## config.mk

```make
export PLATFORM = asap7
export DESIGN_NAME = pc_sequencer
export DESIGN_NICKNAME = d
export VERILOG_FILES = /design/src/rtl/pc_sequencer.sv
export SDC_FILE = /design/constraint.sdc
export NUM_CORES = 1
export LEC_CHECK = 0
export BUFFER_PORTS_ARGS = -buffer_cell BUFx2_ASAP7_75t_R
export CORE_MARGIN = 1
export CORE_UTILIZATION = 45
export CORNER = TC
export DETAILED_ROUTE_END_ITERATION = 8
export MAX_ROUTING_LAYER = M5
export PLACE_DENSITY = 0.73
export SLEW_MARGIN = 10
export SYNTH_ARGS = -nofsm -noshare
export SYNTH_HDL_FRONTEND = slang
export SYNTH_SLANG_ARGS = --single-unit
```

## constraint.sdc

```tcl
# times in ps, capacitances in fF
create_clock -name clk -period 690 [get_ports clk]
set_clock_uncertainty 20 [all_clocks]
set_input_delay 138 -clock clk [delete_from_list [all_inputs] [get_ports clk]]
set_output_delay 138 -clock clk [all_outputs]
set_load 1 [all_outputs]
```

## src/rtl/pc_sequencer.sv

```systemverilog
// Program-counter sequencer: start/halt handshake plus a programmable jump table
// of (address -> signed offset) entries. Define PC_STATS_EN for jump/miss counters.
module pc_sequencer #(
    parameter int D = 12,
    parameter int N = 8
) (
    input  logic                 clk,
    input  logic                 rst_n,
    input  logic                 start,
    input  logic [D-1:0]         start_addr,
    input  logic                 stall,
    input  logic                 jump,
    input  logic                 halt,
    input  logic                 cfg_we,
    input  logic [$clog2(N)-1:0] cfg_idx,
    input  logic [D-1:0]         cfg_addr,
    input  logic [D-1:0]         cfg_offset,
    input  logic                 cfg_valid,
`ifdef PC_STATS_EN
    output logic [15:0]          jump_cnt,
    output logic [15:0]          miss_cnt,
`endif
    output logic [D-1:0]         pc,
    output logic                 running,
    output logic                 done,
    output logic                 miss
);

    typedef enum logic [1:0] {S_IDLE, S_RUN, S_HALT} state_e;

    state_e         state_q;
    logic [D-1:0]   pc_q;
    logic           running_q, done_q, miss_q;

    logic [D-1:0]   tbl_addr_q [N];
    logic [D-1:0]   tbl_off_q  [N];
    logic [N-1:0]   tbl_vld_q;

    logic           hit;
    logic [D-1:0]   hit_pc;

    // Only the valid bits need a reset; addr/offset are qualified by them.
    always_ff @(posedge clk or negedge rst_n) begin
        if (!rst_n) begin
            tbl_vld_q <= '0;
        end else if (cfg_we) begin
            tbl_vld_q[cfg_idx] <= cfg_valid;
        end
    end

    always_ff @(posedge clk) begin
        if (cfg_we) begin
            tbl_addr_q[cfg_idx] <= cfg_addr;
            tbl_off_q[cfg_idx]  <= cfg_offset;
        end
    end

    // Scan high to low so the lowest matching index is the last to assign.
    always_comb begin
        hit    = 1'b0;
        hit_pc = '0;
        for (int i = N - 1; i >= 0; i--) begin
            if (tbl_vld_q[i] && tbl_addr_q[i] == pc_q) begin
                hit    = 1'b1;
                hit_pc = pc_q + tbl_off_q[i];
            end
        end
    end

    always_ff @(posedge clk or negedge rst_n) begin
        if (!rst_n) begin
            state_q   <= S_IDLE;
            pc_q      <= '0;
            running_q <= 1'b0;
            done_q    <= 1'b0;
            miss_q    <= 1'b0;
        end else begin
            case (state_q)
                S_IDLE, S_HALT: begin
                    if (start) begin
                        state_q   <= S_RUN;
                        pc_q      <= start_addr;
                        miss_q    <= 1'b0;
                        running_q <= 1'b1;
                        done_q    <= 1'b0;
                    end
                end
                S_RUN: begin
                    if (stall) begin
                        pc_q <= pc_q;
                    end else if (halt) begin
                        state_q   <= S_HALT;
                        running_q <= 1'b0;
                        done_q    <= 1'b1;
                    end else if (jump) begin
                        if (hit) begin
                            pc_q <= hit_pc;
                        end else begin
                            pc_q   <= pc_q + D'(1);
                            miss_q <= 1'b1;
                        end
                    end else begin
                        pc_q <= pc_q + D'(1);
                    end
                end
                default: begin
                    state_q   <= S_IDLE;
                    running_q <= 1'b0;
                    done_q    <= 1'b0;
                end
            endcase
        end
    end

    assign pc      = pc_q;
    assign running = running_q;
    assign done    = done_q;
    assign miss    = miss_q;

`ifdef PC_STATS_EN
    logic        acc_start, acc_jump;
    logic [15:0] jump_cnt_q, jump_cnt_d, miss_cnt_q, miss_cnt_d;

    assign acc_start = (state_q != S_RUN) && start;
    assign acc_jump  = (state_q == S_RUN) && !stall && !halt && jump;

    always_comb begin
        jump_cnt_d = jump_cnt_q;
        miss_cnt_d = miss_cnt_q;
        if (acc_start) begin
            jump_cnt_d = '0;
            miss_cnt_d = '0;
        end else if (acc_jump) begin
            if (jump_cnt_q != 16'hFFFF) jump_cnt_d = jump_cnt_q + 16'd1;
            if (!hit && miss_cnt_q != 16'hFFFF) miss_cnt_d = miss_cnt_q + 16'd1;
        end
    end

    always_ff @(posedge clk or negedge rst_n) begin
        if (!rst_n) begin
            jump_cnt_q <= '0;
            miss_cnt_q <= '0;
        end else begin
            jump_cnt_q <= jump_cnt_d;
            miss_cnt_q <= miss_cnt_d;
        end
    end

    assign jump_cnt = jump_cnt_q;
    assign miss_cnt = miss_cnt_q;
`endif

endmodule

```

==> reports/qor.log, run 1 <==
[clocking] clock buffer count from CTS 14
[critical_path] worst setup path class register to register
[sta] final hold vios 0
[critical_path] worst path arrival time 650 ps
[logic_synthesis] gate count after technology mapping 1600
[floorplan] count of boundary I/O pins 62
[sta] worst path setup slack after routing 85.0 ps
[sta] post-route minimum period 605 ps
[critical_path] Slowest Stage Delay on Critical Path 105 ps
[logic_synthesis] most used flip-flop cell after synthesis DFFHQNx1
[sta] slew at the pin closest to its max-slew limit 205 ps
[critical_path] Critical path origin pc[1]$_DFFE_PN0P_
[critical_path] family with the most delay on the worst path adder cells
[critical_path] count of buffer and inverter cells on the critical path 4
[critical_path] CP Launch Type register
[sta] setup TNS 0 ps
[worst_hold_path] min-delay worst type register to register
[clocking] number of hold buffers added after CTS 0
[final_layout] share of the core filled with cells 0.473
[global_route] global route overflow 0
[global_route] largest net degree at the start of global routing 51
[placed_design] global placement routability congestion 0.657
[critical_path] slowest library cell on the worst path DFFASRHQNx1
[power_and_ir_drop] part of the power in combinational logic 0.572
[drt] Iter 0 DRT Violations 277
[job] count of maximum capacitance violations 0
[logic_synthesis] proportion of netlist area held by the largest area contributor 0.261
[final_layout] final std cell area, no fill 223 µm²
[logic_synthesis] Syn. warnings 1
[critical_path] launch instance of the worst register-to-register path pc[1]$_DFFE_PN0P_
[power_and_ir_drop] cell-internal power 0.00140 W
[drt] Vias 14.1k
[drt] number of detailed-routing iterations run before antenna repair 6
[drt] remaining routing DRC violations 0
[power_and_ir_drop] switching portion of total power 0.367
[placed_design] number of port buffers 61
[sta] final setup violating endpoints 0
[critical_path] cells traversed along the worst timing path INVx2, FAx1, INVx1, FAx1, INVx1, FAx1, INVx1, FAx1, MAJx2, MAJx2, MAJx2, MAJx2, MAJx2, MAJx2, XNOR2x2, OA211x2, OAI21x1, AO21x1
[logic_synthesis] synthesis-stage register bit count 215
[sta] Max Transition Viols Final 0
[floorplan] Die Footprint 569 µm²
[power_and_ir_drop] leakage power 172 nW
[logic_synthesis] leading cell types by total area after synthesis DFFHQNx1, AO21x1, XNOR2x2
[floorplan] CORE AREA 471 µm²
[floorplan] initial standard-cell utilization of the core 0.456
[logic_synthesis] most instantiated cells after synthesis AO21x1, NOR2x1, DFFHQNx1, XNOR2x2, BUFx2
[global_route] global routing usage summed across all routing layers 0.124
[logic_synthesis] count of different cell masters after synthesis 53
[placed_design] placement-stage cell area 217 µm²
[clocking] Worst-Skew Late Latency 83 ps
[critical_path] critical path capture point type register
[final_layout] NumNets Final 1674
[final_layout] share of post-route cells with drive strength above 1 0.340
[sta] Slew Limit Headroom 0.358
[clocking] number of gates resized after CTS 0
[floorplan] die extent in x 23.9 µm
[logic_synthesis] most frequent cell after synthesis AO21x1
[placed_design] Post-Place Setup Slack 89.6 ps
[logic_synthesis] sequential-to-total area share from yosys stat 0.301
[power_and_ir_drop] power spent charging and discharging nets 0.000815 W
[logic_synthesis] synthesized area 215 µm²
[critical_path] most used cell, CP MAJx2
[sta] setup repair after global routing missed its margin false
[worst_hold_path] startpoint of the lowest-slack hold path miss$_DFFE_PN0P_
[floorplan] vertical die dimension 23.9 µm
[power_and_ir_drop] Power per Cell Area 9950 mW/mm²
[power_and_ir_drop] share of total power in the clock network 0.136
[drt] Detail Route Antenna Nets 0
[power_and_ir_drop] Peak VDD IR 5.22 mV
[drt] final routed wire length divided by cell count 2.59 µm
[final_layout] ant diodes 0
[final_layout] signed area change from the synthesized netlist to the final layout 3.78%
[outcome] run status finished, final reports clean
[clocking] clock tree from TritonCTS done
[global_route] via count of the first global-routing pass 12.6k
[sta] Tcrit/Tclk final 0.877
[critical_path] Max FO, Critical Path 9
[power_and_ir_drop] proportion of power drawn by flip-flops and latches 0.292
[clocking] Max Buffers Root-to-Sink 3
[logic_synthesis] post-synthesis area per instance 0.134 µm²
[drt] final WL 4.59 mm
[drt] drt via density 7.94
[clocking] Clk Tree Root Cell BUFx8
[critical_path] worst path required time 735 ps
[clocking] CTS sink cnt 215
[placed_design] post-detailed-placement half-perimeter wirelength 3.42 mm
[sta] achievable frequency 1.65 GHz
[global_route] wire length of the first global-routing pass 6.91 mm
[sta] final hold slack 39.8 ps
[logic_synthesis] ys async rst share 0.107
[logic_synthesis] dominant cell type by area after synthesis DFFHQNx1
[floorplan] number of placement rows 80
[clocking] register clock-pin slew on the reported worst setup and hold paths 16 ps
[clocking] number of levels the H-tree was split into 1
[clocking] setup repair bufs after CTS 0
[final_layout] Filler cells 2225
## metal layers
| metal | global-route usage | share of wire | vias up | wire length, µm |
|---|---|---|---|---|
| M1 | - | - | 5400 | - |
| M2 | 0.242 | 0.41 | 7934 | 1890 |
| M3 | 0.192 | 0.48 | 718 | 2210 |
| M7 | - | 0 | - | 0 |
| M4 | 0.0151 | 0.093 | 41 | 428 |
| M5 | 0.0130 | 0.015 | 0 | 67 |
| M6 | - | 0 | 0 | 0 |
## power groups by stage
| stage | clock [W] | sequential [W] | combinational (W) |
|---|---|---|---|
| after floorplan | 0 | 0.000599 | 0.00122 |
| after global placement | 0 | 0.000656 | 0.00125 |
| after detailed placement | 0 | 0.000658 | 0.00126 |
| after CTS | 0.000304 | 0.000648 | 0.00127 |
| after global routing | 0.000314 | 0.000654 | 0.00132 |
| final | 0.000302 | 0.000648 | 0.00127 |
## path summary, 6_finish.rpt
| check | to | slack [ps] | cells past startpoint |
|---|---|---|---|
| max in group asynchronous | tbl_vld_q[6]$_DFFE_PN0P_ | 563 | 1 |
| min in group asynchronous | pc[11]$_DFFE_PN0P_ | 53 | 1 |
| setup / recovery | pc[11]$_DFFE_PN0P_ | 85 | 18 |
| hold / removal | miss$_DFFE_PN0P_ | 40 | 1 |
| setup reg to reg | pc[11]$_DFFE_PN0P_ | 85 | 18 |
| hold reg to reg | miss$_DFFE_PN0P_ | 40 | 1 |
## metrics by stage
stage	power (W)	instances
6_report	0.00222	1774
5_1_grt	0.00229	1774
2_1_floorplan	0.00182	1622
3_5_place_dp	0.00192	1750
3_3_place_gp	0.00191	1750
4_1_cts	0.00222	1774
## layout by cell type (no fill, tap or decap), types with 4 or more instances in the layout
master / count
NAND2x1: 42
XNOR2x1: 5
AO21x1: 249
AOI211x1: 7
XOR2x2: 68
OAI21x1: 16
NOR2x1: 229
AOI22x1: 9
OA21x2: 26
OR5x1: 4
AO222x2: 4
MAJx2: 59
OR3x1: 29
OA221x2: 9
AND3x1: 21
DFFHQNx1: 192
AND4x1: 12
AO31x2: 17
NOR3x1: 5
OA22x2: 9
BUFx3: 27
INVx2: 9
BUFx16f: 12
AO22x1: 15
FAx1: 21
AO32x1: 6
XNOR2x2: 125
DFFASRHQNx1: 23
OR4x1: 15
BUFx10: 4
OAI22x1: 8
AND2x2: 28
BUFx2: 61
AOI21x1: 17
OA211x2: 30
TIEHIx1: 23
OR2x2: 32
AO221x1: 32
INVx1: 81
## cells by family (layout without fill, tap and decap cells)
logic type      after synthesis  count (layout)  share of synthesized area
compound gates              464             464                      0.246
simple gates                427             427                      0.180
flops                       215             215                      0.301
buf+inv                     214             206                     0.0680
xor+xnor                    199             199                      0.149
fa+ha+maj                    80              80                     0.0560
other cells                   1              23                   0.000204
## state kept, by name (all words and copies together), names as in the netlist
name / count
state_q: 2
tbl_addr_q: 96
tbl_off_q: 96
miss: 1
pc: 12
tbl_vld_q: 8
## final cells by class
| class | instances | area, µm² | share of cell area |
|---|---|---|---|
| inverters | 91 | 4.14 | 0.0186 |
| multi-input cells | 1170 | 136 | 0.608 |
| well taps | 160 | 4.67 | 0.0209 |
| repair buffers | 91 | 7.25 | 0.0325 |
| clock inverters | 2 | 0.175 | 0.000785 |
| tie cells | 23 | 1.01 | 0.00451 |
| flip-flops and latches | 215 | 64.7 | 0.290 |
| clock buffers | 22 | 5.54 | 0.0248 |
(Power assumes the default switching activity.)
==> inputs of run 2 (changes only) <==
Settings changed: CORE_UTILIZATION 45 to 63, PLACE_DENSITY 0.73 to 0.93, RECOVER_POWER from default to 50.
==> run 2 against run 1 <==
Core utilization up 19 points. Hold slack lost 4.0 ps. Via count up 3.1%. Maximum frequency shrank 2.4%. Critical path depth down 1. Clock power increased by 2%. Final cell count is the same. Setup slack worse by 15 ps. Clock-buffer cell count up 24. Die area fell by 26%. First-iteration DRC count is 17% higher.
==> reports/qor.log, run 2 (synthesis results as in run 1) <==
[drt] final WL 4.54 mm
[drt] number of detailed-routing iterations run before antenna repair 4
[sta] final hold vios 0
[clocking] number of levels the H-tree was split into 1
[clocking] clock tree from TritonCTS done
[floorplan] vertical die dimension 20.5 µm
[sta] setup repair after global routing missed its margin false
[sta] final setup violating endpoints 0
[drt] drt via density 8.19
[clocking] register clock-pin slew on the reported worst setup and hold paths 18 ps
[power_and_ir_drop] final total power 0.00223 W
[global_route] via count of the first global-routing pass 13.6k
[clocking] setup repair bufs after CTS 0
[global_route] wire length of the first global-routing pass 6.97 mm
[drt] Iter 0 DRT Violations 324
[sta] Tcrit/Tclk final 0.898
[sta] Max Transition Viols Final 0
[clocking] CTS sink cnt 215
[final_layout] Filler cells 1502
[floorplan] die extent in x 20.5 µm
[floorplan] CORE AREA 338 µm²
[placed_design] post-detailed-placement half-perimeter wirelength 3.27 mm
[clocking] clock buffer count from CTS 26
[critical_path] Max FO, Critical Path 10
[sta] slew at the pin closest to its max-slew limit 248 ps
[clocking] number of hold buffers added after CTS 0
[clocking] Clk Tree Root Cell BUFx4
[floorplan] number of placement rows 68
[drt] final routed wire length divided by cell count 2.56 µm
[critical_path] worst setup path class register to register
[critical_path] worst path arrival time 691 ps
[placed_design] number of port buffers 61
[power_and_ir_drop] Peak VDD IR 3.10 mV
[critical_path] cells traversed along the worst timing path FAx1, INVx1, FAx1, INVx1, FAx1, INVx1, FAx1, INVx1, MAJx2, OA221x2, OR2x2, XNOR2x2, AND3x1, NOR2x1, OA211x2, OA211x2, OA22x2
[global_route] global route overflow 0
[critical_path] path depth of the worst reg2reg path 17
[drt] remaining routing DRC violations 0
[power_and_ir_drop] leakage power 171 nW
[floorplan] initial standard-cell utilization of the core 0.636
[critical_path] CP Launch Type register
[sta] post-route minimum period 620 ps
[critical_path] logic depth of the worst path, buffers included 17
[placed_design] global placement routability congestion 0.663
[final_layout] share of post-route cells with drive strength above 1 0.350
[global_route] largest net degree at the start of global routing 51
[critical_path] worst path required time 761 ps
[sta] setup TNS 0 ps
[final_layout] commonest cells after routing, fill and taps aside AO21x1, NOR2x1, DFFHQNx1
[global_route] global routing usage summed across all routing layers 0.169
[sta] Slew Limit Headroom 0.225
[clocking] number of gates resized after CTS 0
[clocking] Max Buffers Root-to-Sink 3
[final_layout] signed area change from the synthesized netlist to the final layout 3.83%
[floorplan] count of boundary I/O pins 62
[floorplan] Die Footprint 419 µm²
[critical_path] family with the most delay on the worst path adder cells
[job] count of maximum capacitance violations 0
[critical_path] critical path capture point type register
[drt] Vias 14.5k
[final_layout] most common cell after layout, fill and taps aside AO21x1
[critical_path] count of buffer and inverter cells on the critical path 4
[outcome] run status finished, final reports clean
[drt] Detail Route Antenna Nets 0
[worst_hold_path] min-delay worst type input pin to async pin
[power_and_ir_drop] Power per Cell Area 10000 mW/mm²
[critical_path] slowest library cell on the worst path DFFASRHQNx1
[critical_path] Slowest Stage Delay on Critical Path 111 ps
[clocking] Worst-Skew Late Latency 104 ps
[sta] achievable frequency 1.61 GHz
[final_layout] ant diodes 0
[final_layout] NumNets Final 1686
[run 2: routing by layer]
layer	up-vias	wire (µm)	track usage
M1	5437	-	-
M2	7931	1450	0.294
M3	1047	2240	0.275
M4	108	731	0.0360
M5	0	115	0.0233
M6	0	0	-
M7	-	0	-
[run 2: stage by stage]
step | instances | hold slack [ps] | utilization | cell area, µm² | setup WS, ps
detailed placement | 1726 | 38.8 | 0.641 | 217 | 80.4
global route | 1774 | 31.1 | 0.660 | 223 | 60.6
CTS | 1774 | 33.6 | 0.660 | 223 | 73.8
finish | 1774 | 35.8 | 0.660 | 223 | 70.1
global placement | 1726 | 38.6 | 0.641 | 217 | 90.2
floorplan | 1622 | 36.4 | - | 216 | 45.3
[run 2: area by class of cell]
cell class	count	area, µm²	area share
timing repair buffer	91	7.16	0.0321
clock inverter	2	0.146	0.000654
tie	23	1.01	0.00451
sequential	215	64.7	0.290
inverter	91	4.14	0.0186
multi-input combinational	1170	136	0.607
clock buffer	46	6.46	0.0290
tap	136	3.97	0.0178
[run 2: power breakdown]
group | internal [W] | switching [W]
sequential | 0.000503 | 0.000148
clock | 0.000171 | 0.000137
combinational | 0.000734 | 0.000541
[run 2: final timing paths]
path / start / endpoint / slack [ps]
worst max-delay path: pc[1]$_DFFE_PN0P_ / pc[9]$_DFFE_PN0P_ / 70
worst min-delay path: rst_n / pc[2]$_DFFE_PN0P_ / 36
worst max register to register: pc[1]$_DFFE_PN0P_ / pc[9]$_DFFE_PN0P_ / 70
worst min register to register: miss$_DFFE_PN0P_ / miss$_DFFE_PN0P_ / 38
max in group asynchronous: rst_n / tbl_vld_q[5]$_DFFE_PN0P_ / 585
min in group clk: miss$_DFFE_PN0P_ / miss$_DFFE_PN0P_ / 38
[run 2: worst reg2reg max path, stage delays in order (launching register included)]
cell and delay (ps):
DFFASRHQNx1 111, FAx1 45, INVx1 21, FAx1 25
INVx1 20, FAx1 33, INVx1 21, FAx1 33
INVx1 18, MAJx2 33, OA221x2 35, OR2x2 27
XNOR2x2 29, AND3x1 26, NOR2x1 10, OA211x2 43
OA211x2 33, OA22x2 27
==> inputs of run 3 (changes only) <==
Settings changed: ABC_AREA from default to 1, CTS_CLUSTER_SIZE from default to 28.
Clock period 690 ps to 710 ps, I/O delays scaled along.
==> run 3 against run 2 <==
First-iteration DRC count grew 3.7%. Register-to-register slack gained 56 ps. Hold slack lost 2.9 ps. Sequential share of layout area shrank 0.26 points.
==> reports/qor.log, run 3 <==
[power_and_ir_drop] switching portion of total power 0.408
[critical_path] worst setup path class register to register
[logic_synthesis] post-synthesis area per instance 0.124 µm²
[floorplan] vertical die dimension 20.5 µm
[placed_design] placement-stage cell area 219 µm²
[power_and_ir_drop] part of the power in combinational logic 0.561
[critical_path] critical path capture point type register
[logic_synthesis] most instantiated cells after synthesis NOR2x1, AO21x1, DFFHQNx1, INVx1, NAND2x1
[power_and_ir_drop] leakage power 182 nW
[logic_synthesis] proportion of netlist area held by the largest area contributor 0.259
[global_route] via count of the first global-routing pass 13.9k
[sta] setup repair after global routing missed its margin false
[global_route] wire length of the first global-routing pass 7.09 mm
[clocking] number of hold buffers added after CTS 0
[clocking] setup repair bufs after CTS 0
[logic_synthesis] most frequent cell after synthesis NOR2x1
[sta] achievable frequency 1.71 GHz
[sta] setup TNS 0 ps
[sta] worst path setup slack after routing 126 ps
[power_and_ir_drop] power spent charging and discharging nets 0.000824 W
[clocking] number of gates resized after CTS 0
[drt] Vias 15.2k
[drt] remaining routing DRC violations 0
[placed_design] post-detailed-placement half-perimeter wirelength 3.43 mm
[logic_synthesis] count of different cell masters after synthesis 50
[power_and_ir_drop] Power per Cell Area 8970 mW/mm²
[critical_path] worst path required time 771 ps
[final_layout] signed area change from the synthesized netlist to the final layout 4.29%
[worst_hold_path] min-delay worst type input pin to async pin
[logic_synthesis] leading cell types by total area after synthesis DFFHQNx1, NOR2x1, AO21x1
[floorplan] Die Footprint 421 µm²
[critical_path] Worst R2R Setup Slack 126 ps
[final_layout] share of post-route cells with drive strength above 1 0.279
[clocking] Clk Tree Root Cell BUFx4
[clocking] register clock-pin slew on the reported worst setup and hold paths 16 ps
[final_layout] NumNets Final 1853
[final_layout] final std cell area, no fill 225 µm²
[floorplan] CORE AREA 339 µm²
[sta] final setup violating endpoints 0
[clocking] clock tree from TritonCTS done
[logic_synthesis] dominant cell type by area after synthesis DFFHQNx1
[logic_synthesis] Syn. warnings 1
[drt] number of detailed-routing iterations run before antenna repair 4
[critical_path] Max FO, Critical Path 20
[final_layout] most common cell after layout, fill and taps aside NOR2x1
[placed_design] Post-Place Setup Slack 133 ps
[critical_path] CP Launch Type register
[power_and_ir_drop] Peak VDD IR 2.43 mV
[power_and_ir_drop] share of total power in the clock network 0.144
[final_layout] commonest cells after routing, fill and taps aside NOR2x1, AO21x1, DFFHQNx1
[global_route] global route overflow 0
[sta] Tcrit/Tclk final 0.822
[floorplan] count of boundary I/O pins 62
[job] count of maximum capacitance violations 0
[placed_design] global placement routability congestion 0.665
[floorplan] number of placement rows 68
[clocking] number of levels the H-tree was split into 1
[power_and_ir_drop] proportion of power drawn by flip-flops and latches 0.295
[sta] Max Transition Viols Final 0
[clocking] Max Buffers Root-to-Sink 3
[critical_path] launch instance of the worst register-to-register path pc[10]$_DFFE_PN0P_
[logic_synthesis] ys async rst share 0.107
[logic_synthesis] synthesis-stage register bit count 215
[drt] final routed wire length divided by cell count 2.37 µm
[critical_path] reg-to-reg endpoint pc[1]$_DFFE_PN0P_
[power_and_ir_drop] final total power 0.00202 W
[power_and_ir_drop] cell-internal power 0.00119 W
[global_route] largest net degree at the start of global routing 51
[logic_synthesis] synthesized area 216 µm²
[logic_synthesis] sequential-to-total area share from yosys stat 0.300
[final_layout] Filler cells 1559
[clocking] Worst-Skew Late Latency 105 ps
[floorplan] die extent in x 20.5 µm
[sta] final hold vios 0
[sta] Slew Limit Headroom 0.138
[critical_path] path depth of the worst reg2reg path 10
[sta] slew at the pin closest to its max-slew limit 276 ps
[clocking] clock buffer count from CTS 26
[drt] drt via density 7.81
[global_route] global routing usage summed across all routing layers 0.172
[final_layout] share of the core filled with cells 0.664
[final_layout] ant diodes 0
[drt] Detail Route Antenna Nets 0
[outcome] run status finished, final reports clean
[clocking] CTS sink cnt 215
[logic_synthesis] gate count after technology mapping 1740
[logic_synthesis] most used flip-flop cell after synthesis DFFHQNx1
[drt] final WL 4.61 mm
[floorplan] initial standard-cell utilization of the core 0.637
[placed_design] number of port buffers 61
[sta] post-route minimum period 584 ps
[critical_path] worst path arrival time 645 ps
[drt] Iter 0 DRT Violations 336
run 3: kinds of logic (layout without fill, tap and decap cells):
kind of cell    Yosys count  in the layout  synth area share
fa+ha+maj                29             29            0.0247
xor+xnor                141            141             0.105
other cells               1             23          0.000203
compound gates          529            529             0.255
simple gates            560            560             0.237
buf+inv                 265            308            0.0786
flops                   215            215             0.300
run 3: per-layer routing:
layer / routed length [µm] / global-route usage / vias to the layer above / share of wire
M1: - / - / 5694 / -
M2: 1530 / 0.290 / 8321 / 0.33
M3: 2410 / 0.294 / 1036 / 0.52
M4: 545 / 0.0306 / 113 / 0.12
M5: 127 / 0.0230 / 0 / 0.028
M6: 0 / - / 0 / 0
M7: 0 / - / - / 0
run 3: cell type report:
cell class	instances	area (µm²)	share of cell area
Clock buffer	47	6.25	0.0278
Multi-Input combinational cell	1259	134	0.596
Timing Repair Buffer	83	6.46	0.0287
Inverter	177	8.22	0.0365
Sequential cell	215	64.7	0.287
Clock inverter	1	0.350	0.00155
Tie cell	23	1.01	0.00447
Tap cell	136	3.97	0.0176
run 3: worst max path at each step:
stage / start / to / slack (ps) / cells past startpoint
global route: pc[0]$_DFFE_PN0P_ / pc[11]$_DFFE_PN0P_ / 107 / 20
global placement: pc[0]$_DFFE_PN0P_ / pc[11]$_DFFE_PN0P_ / 145 / 21
floorplan: pc[1]$_DFFE_PN0P_ / pc[11]$_DFFE_PN0P_ / 93 / 23
finish: pc[10]$_DFFE_PN0P_ / pc[1]$_DFFE_PN0P_ / 126 / 10
CTS: pc[0]$_DFFE_PN0P_ / pc[11]$_DFFE_PN0P_ / 131 / 20
detailed placement: pc[0]$_DFFE_PN0P_ / pc[11]$_DFFE_PN0P_ / 133 / 21
run 3: power groups by stage:
stage | registers [W] | clock network [W] | logic [W]
2_1_floorplan | 0.000569 | 0 | 0.00106
3_3_place_gp | 0.000602 | 0 | 0.00110
3_5_place_dp | 0.000604 | 0 | 0.00112
4_1_cts | 0.000595 | 0.000289 | 0.00112
5_1_grt | 0.000601 | 0.000302 | 0.00117
6_report | 0.000597 | 0.000291 | 0.00113
run 3: metrics by stage:
step                hold slack (ps)  std cells
floorplan                      36.4       1762
global placement               38.0       1893
detailed placement             40.3       1893
CTS                            34.4       1941
global route                   30.9       1941
finish                         32.9       1941
run 3: worst max-delay path, stage by stage, from the launching register on:
cell and delay (ps):
DFFASRHQNx1 103, INVx3 54, OA21x2 44, OA21x2 17
AND5x1 23, NAND2x1 73, INVx1 92, AOI21x1 33
AOI22x1 14, OA211x2 46, OAI21x1 13
